## src/rtl/ep_g3x8_onchip_mem_arbiter.sv

```systemverilog
// Two-master round-robin arbiter onto a single 256-bit on-chip memory port.
// Optional macro ONCHIP_ARB_RDATA_REG_EN adds a readdata output register.
module ep_g3x8_onchip_mem_arbiter #(
    parameter int ADDR_W = 10,
    parameter int DATA_W = 256,
    parameter int BE_W   = 32
) (
    input  logic              clk,
    input  logic              reset,
    input  logic [ADDR_W-1:0] m0_address,
    input  logic              m0_read,
    input  logic              m0_write,
    input  logic [DATA_W-1:0] m0_writedata,
    input  logic [BE_W-1:0]   m0_byteenable,
    output logic              m0_waitrequest,
    output logic [DATA_W-1:0] m0_readdata,
    output logic              m0_readdatavalid,
    input  logic [ADDR_W-1:0] m1_address,
    input  logic              m1_read,
    input  logic              m1_write,
    input  logic [DATA_W-1:0] m1_writedata,
    input  logic [BE_W-1:0]   m1_byteenable,
    output logic              m1_waitrequest,
    output logic [DATA_W-1:0] m1_readdata,
    output logic              m1_readdatavalid,
    output logic [ADDR_W-1:0] mem_address,
    output logic              mem_chipselect,
    output logic              mem_clken,
    output logic              mem_write,
    output logic [DATA_W-1:0] mem_writedata,
    output logic [BE_W-1:0]   mem_byteenable,
    input  logic [DATA_W-1:0] mem_readdata
);

    logic              req0;
    logic              req1;
    logic              grant0;
    logic              grant1;
    logic              last_grant;

    logic              cmd_valid;
    logic              cmd_write;
    logic              cmd_id;
    logic [ADDR_W-1:0] cmd_address;
    logic [DATA_W-1:0] cmd_writedata;
    logic [BE_W-1:0]   cmd_byteenable;

    logic              tag_valid;
    logic              tag_id;
    logic              rdv0;
    logic              rdv1;
    logic [DATA_W-1:0] rdata;

    assign req0 = m0_read | m0_write;
    assign req1 = m1_read | m1_write;

    // Grant: a lone requester wins; on a tie the master that did not win last time wins.
    always_comb begin
        grant0 = 1'b0;
        grant1 = 1'b0;
        if (!reset) begin
            if (req0 && (!req1 || last_grant)) begin
                grant0 = 1'b1;
            end else if (req1) begin
                grant1 = 1'b1;
            end
        end
    end

    assign m0_waitrequest = reset | (req0 & ~grant0);
    assign m1_waitrequest = reset | (req1 & ~grant1);

    // Remember the last winner for round-robin tie breaking.
    always_ff @(posedge clk) begin
        if (reset) begin
            last_grant <= 1'b1;
        end else if (grant0) begin
            last_grant <= 1'b0;
        end else if (grant1) begin
            last_grant <= 1'b1;
        end
    end

    // Command register: captures the granted request; a write wins over a read.
    always_ff @(posedge clk) begin
        if (reset) begin
            cmd_valid      <= 1'b0;
            cmd_write      <= 1'b0;
            cmd_id         <= 1'b0;
            cmd_address    <= '0;
            cmd_writedata  <= '0;
            cmd_byteenable <= '0;
        end else begin
            cmd_valid <= grant0 | grant1;
            if (grant0) begin
                cmd_write      <= m0_write;
                cmd_id         <= 1'b0;
                cmd_address    <= m0_address;
                cmd_writedata  <= m0_writedata;
                cmd_byteenable <= m0_byteenable;
            end else if (grant1) begin
                cmd_write      <= m1_write;
                cmd_id         <= 1'b1;
                cmd_address    <= m1_address;
                cmd_writedata  <= m1_writedata;
                cmd_byteenable <= m1_byteenable;
            end
        end
    end

    // A command still in the register during reset must not reach the memory.
    assign mem_chipselect = cmd_valid & ~reset;
    assign mem_write      = cmd_valid & cmd_write & ~reset;
    assign mem_clken      = ~reset;
    assign mem_address    = cmd_address;
    assign mem_writedata  = cmd_writedata;
    assign mem_byteenable = cmd_byteenable;

    // Tag stage: follows a read issued to memory until its data comes back.
    always_ff @(posedge clk) begin
        if (reset) begin
            tag_valid <= 1'b0;
            tag_id    <= 1'b0;
        end else begin
            tag_valid <= cmd_valid & ~cmd_write;
            tag_id    <= cmd_id;
        end
    end

`ifdef ONCHIP_ARB_RDATA_REG_EN
    logic              rdv0_q;
    logic              rdv1_q;
    logic [DATA_W-1:0] rdata_q;

    // Extra output stage on the memory data and the routed valids.
    always_ff @(posedge clk) begin
        if (reset) begin
            rdv0_q  <= 1'b0;
            rdv1_q  <= 1'b0;
            rdata_q <= '0;
        end else begin
            rdv0_q  <= tag_valid & ~tag_id;
            rdv1_q  <= tag_valid & tag_id;
            rdata_q <= mem_readdata;
        end
    end

    assign rdv0  = rdv0_q;
    assign rdv1  = rdv1_q;
    assign rdata = rdata_q;
`else
    assign rdv0  = tag_valid & ~tag_id;
    assign rdv1  = tag_valid & tag_id;
    assign rdata = mem_readdata;
`endif

    assign m0_readdatavalid = rdv0 & ~reset;
    assign m1_readdatavalid = rdv1 & ~reset;
    assign m0_readdata      = rdata;
    assign m1_readdata      = rdata;

endmodule

```

## config.mk

```make
export PLATFORM = asap7
export DESIGN_NAME = ep_g3x8_onchip_mem_arbiter
export DESIGN_NICKNAME = d
export VERILOG_FILES = /design/src/rtl/ep_g3x8_onchip_mem_arbiter.sv
export SDC_FILE = /design/constraint.sdc
export NUM_CORES = 1
export LEC_CHECK = 0
export ABC_AREA = 1
export ABC_CLOCK_PERIOD_IN_PS = 628
export BUFFER_PORTS_ARGS = -buffer_cell BUFx2_ASAP7_75t_R
export CORE_AREA = 1.2 1.2 56.3 56.5
export CORNER = TC
export DETAILED_ROUTE_END_ITERATION = 10
export DIE_AREA = 0 0 57.5 57.7
export MAX_ROUTING_LAYER = M5
export PLACE_DENSITY = 0.3
export SYNTH_ARGS = -nofsm -noshare
export SYNTH_HDL_FRONTEND = slang
export SYNTH_SLANG_ARGS = --single-unit
```

## constraint.sdc

```tcl
# times in ps, capacitances in fF
create_clock -name clk -period 628 [get_ports clk]
set_input_delay 31.4 -clock clk [delete_from_list [all_inputs] [get_ports clk]]
set_output_delay 31.4 -clock clk [all_outputs]
set_load 0.5 [all_outputs]
```

==> flow_metrics.env, run 1 <==
export IMPL_cp_max_fo=56
export IMPL_rsz0062_at_grt="no"
export IMPL_diodes=0
export IMPL_dr_wl_m4_mm=3.231
export IMPL_power_frac_clock_pct=34.4
export IMPL_start_util_pct=9.486
export IMPL_whs_ps=-25.32
export IMPL_setup_violations=0
export IMPL_drc=0
export IMPL_syn_area_um2=287.5
export IMPL_slew_headroom_pct=5.839
export IMPL_dpl_cell_count=3410
export IMPL_worst_pin_slew_ps=301.3
export IMPL_htree_levels=1
export IMPL_vias_per_cell=6.003
export IMPL_worstPathRequired_ps=706
export IMPL_clock_path_buffers=3
export IMPL_crit_type="in2reg"
export IMPL_cts_repair_resized=0
export IMPL_ys_types=17
export IMPL_synth_top_cell_area_share_pct=30.83
export IMPL_synth_area_top_cells="DFFHQNx1 31%, OAI21x1 24%, BUFx2 15%"
export IMPL_area_delta_synth_final_pct=57.06
export IMPL_worst_setup_path_start_kind="primary input"
export IMPL_die_w_um=57.50
export IMPL_cts_root_buf="BUFx16f"
export IMPL_die_area_um2=3318
export IMPL_yosysWarnings=1
export IMPL_dieHeight_um=57.70
export IMPL_drt_total_wl_mm=18.60
export IMPL_coreArea_um2=3031
export IMPL_power_frac_comb_pct=33.3
export IMPL_dp_hpwl_mm=15.42
export IMPL_final_antenna_net_count=0
export IMPL_cts_setup_buffers=0
export IMPL_drt_first_iter_violations=231
export IMPL_drive_gt1_share_pct=58.33
export IMPL_cellLeakagePower_nw=384.6
export IMPL_dr_pass1_iters=4
export IMPL_hold_buffers=691
export IMPL_synth_nets=3364
export IMPL_p_int_w=0.001373
export IMPL_netlist_instances=2506
export IMPL_cts_tree="done"
export IMPL_clock_skew_ps=11.26
export IMPL_p_per_area_nw_per_um2=4422
export IMPL_avgSynthCellArea_um2=0.1147
export IMPL_gp_congestion=0.6448
export IMPL_track_usage_pct=8.237
export IMPL_finalCritPeriodShare_pct=69.34
export IMPL_drv_cap=0
export IMPL_grt_pass1_vias=24440
export IMPL_vias=29890
export IMPL_outcome="complete, but fails checks"
export IMPL_yosysSeqAreaShare_pct=30.83
export IMPL_cp_arrival_ps=514
export IMPL_ir_drop_v=0.002465
export IMPL_wl_m2_mm=7.433
export IMPL_max_freq_ghz=2.296
export IMPL_grt_ovfl_total=0
export IMPL_seqPwrFrac_pct=32.3
export IMPL_violations="hold timing"
export IMPL_finalHoldViolations=193
export IMPL_final_common_cell="BUFx2"
export IMPL_clock_latency_ps=98
export IMPL_period_needed_ps=435.4
export IMPL_final_setup_tns_ps=0
export IMPL_clk_pin_slew_ps=16
export IMPL_nNetsFinal=5206
export IMPL_synth_top_area_cell="DFFHQNx1"
export IMPL_numCtsBuffers=24
export IMPL_hold_path_class="in2reg"
export IMPL_num_rows=204
export IMPL_p_switching_w=0.0006231
export IMPL_final_cells=4979
export IMPL_grt_max_degree=63
export IMPL_clkSinkCount=304
export IMPL_port_buffers=906
export IMPL_swShare_pct=31.20
export IMPL_synth_seq_cells=304
export IMPL_fill_cells=12910
export IMPL_end_kind="flip-flop"
export IMPL_slew_viol_final=0
export IMPL_pin_count=1675
export IMPL_wl_per_cell_um=3.736
export IMPL_grt_pass1_wl_mm=23.14
export IMPL_wl_m3_mm=6.793
export IMPL_final_cell_mix="2431 x BUFx2, 600 x OAI21x1, 305 x INVx1"
cells in the mapped netlist, drive strengths merged:
cell type	instances
OAI21	600
DFFHQN	304
NOR2	5
AO21	2
NAND3	1
NAND2	301
INV	308
BUF	679
AND3	4
OA211	1
AND2	2
OA21	1
AOI21	298
state kept, by name, indices dropped and copies added (netlist names):
register / count
mem_writedata: 256
mem_byteenable: 32
mem_address: 10
cmd_id: 1
cmd_valid: 1
cmd_write: 1
last_grant: 1
tag_id: 1
tag_valid: 1
per-layer routing:
metal,share of wire (%),global-route usage (%)
M5,6.2,2.196
M4,17,5.914
M7,0,-
M2,40,13.92
M6,0,-
M3,37,9.756
cell families (layout without fill, tap and decap cells):
| logic type | Yosys count | count (layout) | share of synthesized area (%) |
|---|---|---|---|
| buffers and inverters | 987 | 2846 | 23.01 |
| AOI/OAI and AO/OA | 902 | 902 | 36.57 |
| and+or+nand+nor | 313 | 313 | 9.594 |
| DFF | 304 | 304 | 30.83 |
worst max-delay path: stages:
cell and delay (ps):
BUFx2 16, BUFx2 21, BUFx2 34, INVx8 28
OA21x2 79, BUFx6f 41, BUFx10 42, OAI21x1 38
OAI21x1 18, BUFx2 20
worst paths after layout:
check                       endpoint       startpoint  slack [ps]  depth (start not counted)
setup / recovery  mem_writedata[225]            reset         193                         10
hold reg to reg            tag_valid        cmd_write          58                          1
hold / removal      mem_writedata[5]  m1_writedata[5]         -25                          4
setup reg to reg   mem_writedata[45]       last_grant         233                          8
power groups by stage:
stage	clock (W)	sequential [W]	combinational, W
2_1_floorplan	0	0.000661	0.000303
6_report	0.000687	0.000645	0.000665
3_5_place_dp	0	0.000662	0.000475
5_1_grt	0.000728	0.000646	0.000710
3_3_place_gp	0	0.000662	0.000476
4_1_cts	0.000714	0.000643	0.000568
final cells by class:
| type | instances | area [um2] | share of cell area, % |
|---|---|---|---|
| multi-input cells | 1215 | 132.7 | 29.39 |
| repair buffers | 2495 | 185.8 | 41.14 |
| clock inverters | 8 | 1.268 | 0.2809 |
| clock buffers | 35 | 11.56 | 2.560 |
| inverters | 308 | 13.69 | 3.032 |
| well taps | 614 | 17.90 | 3.965 |
| flip-flops and latches | 304 | 88.65 | 19.63 |
per-stage QoR:
step | total power, W | setup slack [ps] | hold WS (ps) | util, % | area (um2)
5_1_grt | 0.002084 | 197.1 | -37.33 | 14.90 | 451.6
4_1_cts | 0.001924 | 166.4 | -93.71 | 12.84 | 389.2
6_report | 0.001997 | 192.6 | -25.32 | 14.90 | 451.6
3_5_place_dp | 0.001137 | 215.2 | 54.83 | 10.76 | 326.0
2_1_floorplan | 0.0009640 | 389.2 | 26.90 | - | 287.5
3_3_place_gp | 0.001138 | 215.9 | 54.80 | 10.76 | 326.0
Note: power is estimated with default switching activity, not from simulation.
==> run 2: changes to the inputs <==
- ABC_AREA: 1 -> 0
- ABC_CLOCK_PERIOD_IN_PS: 628 -> 460
- CORE_AREA: 1.2 1.2 56.3 56.5 -> 1.2 1.2 56.6 56.8
- DIE_AREA: 0 0 57.5 57.7 -> 0 0 57.8 58
- clock period: 628 -> 460 ps (I/O delays scaled with it)
==> run 2 against run 1 <==
Critical endpoint is now mem_writedata[111]. Final cell count is 8.3% lower. Synthesized area shrank 9.5%. Clock skew is 1.5 ps lower. Sequential share of layout area grew 1.8 points. Sequential power increased by 40%. The run ends with hold timing, slew limit unresolved. Global-route usage is 0.69 points higher.
==> flow_metrics.env, run 2 <==
export IMPL_slew_viol_final=18
export IMPL_dieHeight_um=58
export IMPL_hold_buffers=636
export IMPL_syn_area_um2=260.2
export IMPL_vias_per_cell=6.746
export IMPL_start_util_pct=8.492
export IMPL_die_area_um2=3352
export IMPL_nNetsFinal=4790
export IMPL_cp_arrival_ps=485
export IMPL_crit_type="reg2reg"
export IMPL_gp_congestion=0.6331
export IMPL_p_switching_w=0.0007704
export IMPL_cts_repair_resized=0
export IMPL_crit_path_end="mem_writedata[111]"
export IMPL_clk_pin_slew_ps=16
export IMPL_rsz0062_at_grt="no"
export IMPL_power_frac_clock_pct=37.4
export IMPL_coreArea_um2=3064
export IMPL_drv_cap=0
export IMPL_place_area_um2=297.1
export IMPL_p_per_area_nw_per_um2=6650
export IMPL_seqPwrFrac_pct=32.8
export IMPL_cts_root_buf="BUFx16f"
export IMPL_worst_setup_path_start_kind="flip-flop"
export IMPL_worst_pin_slew_ps=324.7
export IMPL_outcome="complete, but fails checks"
export IMPL_yosysWarnings=1
export IMPL_clock_latency_ps=91
export IMPL_cts_tree="done"
export IMPL_async_flop_share_pct=0
export IMPL_clock_path_buffers=3
export IMPL_clkSinkCount=304
export IMPL_crit_start="last_grant"
export IMPL_power_frac_comb_pct=29.8
export IMPL_r2r_cells=7
export IMPL_violations="hold timing, slew limit"
export IMPL_clock_skew_ps=9.718
export IMPL_ys_types=21
export IMPL_dp_hpwl_mm=16.64
export IMPL_period_needed_ps=405.4
export IMPL_numCtsBuffers=24
export IMPL_synth_nets=3129
export IMPL_drt_first_iter_violations=880
export IMPL_grt_pass1_wl_mm=25.02
export IMPL_cellLeakagePower_nw=352.8
export IMPL_wl_per_cell_um=4.514
export IMPL_swShare_pct=28.02
export IMPL_reg2reg_to="mem_writedata[111]"
export IMPL_vias=30810
export IMPL_worstPathRequired_ps=539
export IMPL_end_kind="flip-flop"
export IMPL_slew_headroom_pct=-1.466
export IMPL_drt_total_wl_mm=20.62
export IMPL_drive_gt1_share_pct=61.52
export IMPL_grt_max_degree=114
export IMPL_reg2reg_slack_ps=55
export IMPL_synth_top_area_cell="DFFHQNx1"
export IMPL_htree_levels=1
export IMPL_die_w_um=57.80
export IMPL_netlist_instances=2271
export IMPL_hold_path_class="in2reg"
export IMPL_track_usage_pct=8.927
export IMPL_timing_rr_start="last_grant"
export IMPL_post_place_ws_ps=128.5
export IMPL_final_setup_tns_ps=0
export IMPL_num_rows=205
export IMPL_whs_ps=-12.22
export IMPL_cp_max_fo=58
export IMPL_avgSynthCellArea_um2=0.1146
export IMPL_synthFlopType="DFFHQNx1"
export IMPL_setup_violations=0
export IMPL_setup_ws_ps=54.57
export IMPL_pin_count=1675
export IMPL_max_freq_ghz=2.467
export IMPL_final_antenna_net_count=0
export IMPL_drc=0
export IMPL_ir_drop_v=0.004207
export IMPL_final_cell_mix="2305 x BUFx2, 304 x DFFHQNx1, 302 x INVx1"
export IMPL_cts_setup_buffers=0
export IMPL_diodes=0
export IMPL_dr_pass1_iters=4
export IMPL_finalHoldViolations=165
export IMPL_port_buffers=906
export IMPL_p_int_w=0.001979
export IMPL_fin_area_um2=413.5
export IMPL_grt_ovfl_total=0
export IMPL_finalCritPeriodShare_pct=88.14
export IMPL_synth_seq_cells=304
export IMPL_synth_common_cells="691 x BUFx2, 304 x DFFHQNx1, 302 x INVx1"
export IMPL_synth_area_top_cells="DFFHQNx1 34%, BUFx2 19%, AO221x1 17%"
export IMPL_grt_pass1_vias=24220
export IMPL_largest_register_ffs=256
export IMPL_yosysSeqAreaShare_pct=34.07
export IMPL_area_delta_synth_final_pct=58.95
export IMPL_synth_top_cell_area_share_pct=34.07
export IMPL_synth_most_common_cell="BUFx2"
export IMPL_final_common_cell="BUFx2"
run 2: cell types whose count changed in the layout (fill, tap and decap cells not counted), moves of 3 or more:
cell | before | now
INVx1 | 305 | 302
OAI21x1 | 600 | 1
BUFx6f | 18 | 23
AND4x1 | 0 | 298
BUFx2 | 2431 | 2305
AND3x1 | 4 | 300
AOI21x1 | 298 | 1
NAND2x1 | 301 | 2
OR3x1 | 0 | 4
AO221x1 | 0 | 299
BUFx3 | 41 | 45
run 2: power groups by stage:
stage | registers [W] | clock network (W) | logic, W
after global routing | 0.000903 | 0.00108 | 0.000880
after global placement | 0.000926 | 0 | 0.000600
after detailed placement | 0.000925 | 0 | 0.000599
final | 0.000902 | 0.00103 | 0.000820
after floorplan | 0.000923 | 0 | 0.000353
after CTS | 0.000901 | 0.00105 | 0.000713
run 2: cell type report:
class / count / area [um2]
clock buffer: 36 / 13.18
clock inverter: 8 / 1.196
fill: 12730 / 2650
inverter: 303 / 13.36
multi-input combinational: 920 / 102.4
sequential: 304 / 88.65
tap: 617 / 17.99
timing repair buffer: 2379 / 176.8
run 2: logic make-up after synthesis:
kind of cell | Yosys count | share of synthesized area [%]
compound gates | 305 | 16.99
buf+inv | 1047 | 26.58
flops | 304 | 34.07
simple gates | 615 | 22.36
run 2: metrics by stage:
stage               power [W]  util (%)  instances
finish               0.002750     13.50       4567
global route         0.002866     13.50       4567
CTS                  0.002667     11.68       3804
detailed placement   0.001524     9.699       3124
global placement     0.001526     9.699       3124
floorplan            0.001276         -       2271
run 2: worst min-delay path by stage:
stage / from / end / slack, ps / cells after the start
global placement: mem_readdata[152] / m0_readdata[152] / 46 / 0
CTS: m1_byteenable[16] / mem_byteenable[16] / -60 / 4
floorplan: reset / cmd_id / 44 / 2
detailed placement: mem_readdata[152] / m0_readdata[152] / 46 / 0
global route: m1_writedata[189] / mem_writedata[189] / -26 / 4
finish: m0_writedata[206] / mem_writedata[206] / -12 / 4
run 2: routing by layer:
| metal | wire length, um | up-vias | track usage (%) |
|---|---|---|---|
| M1 | - | 10910 | - |
| M2 | 7609 | 16180 | 13.92 |
| M3 | 7630 | 2241 | 10.81 |
| M4 | 3181 | 1477 | 5.428 |
| M5 | 2194 | 0 | 4.355 |
| M6 | 0 | 0 | - |
| M7 | 0 | - | - |
run 2: critical path: stages, from the launching register on:
cell and delay, ps:
DFFHQNx1 70, OAI21x1 32, BUFx6f 37, BUFx10 46, AND4x1 52, BUFx2 19, AO221x1 29, BUFx2 19
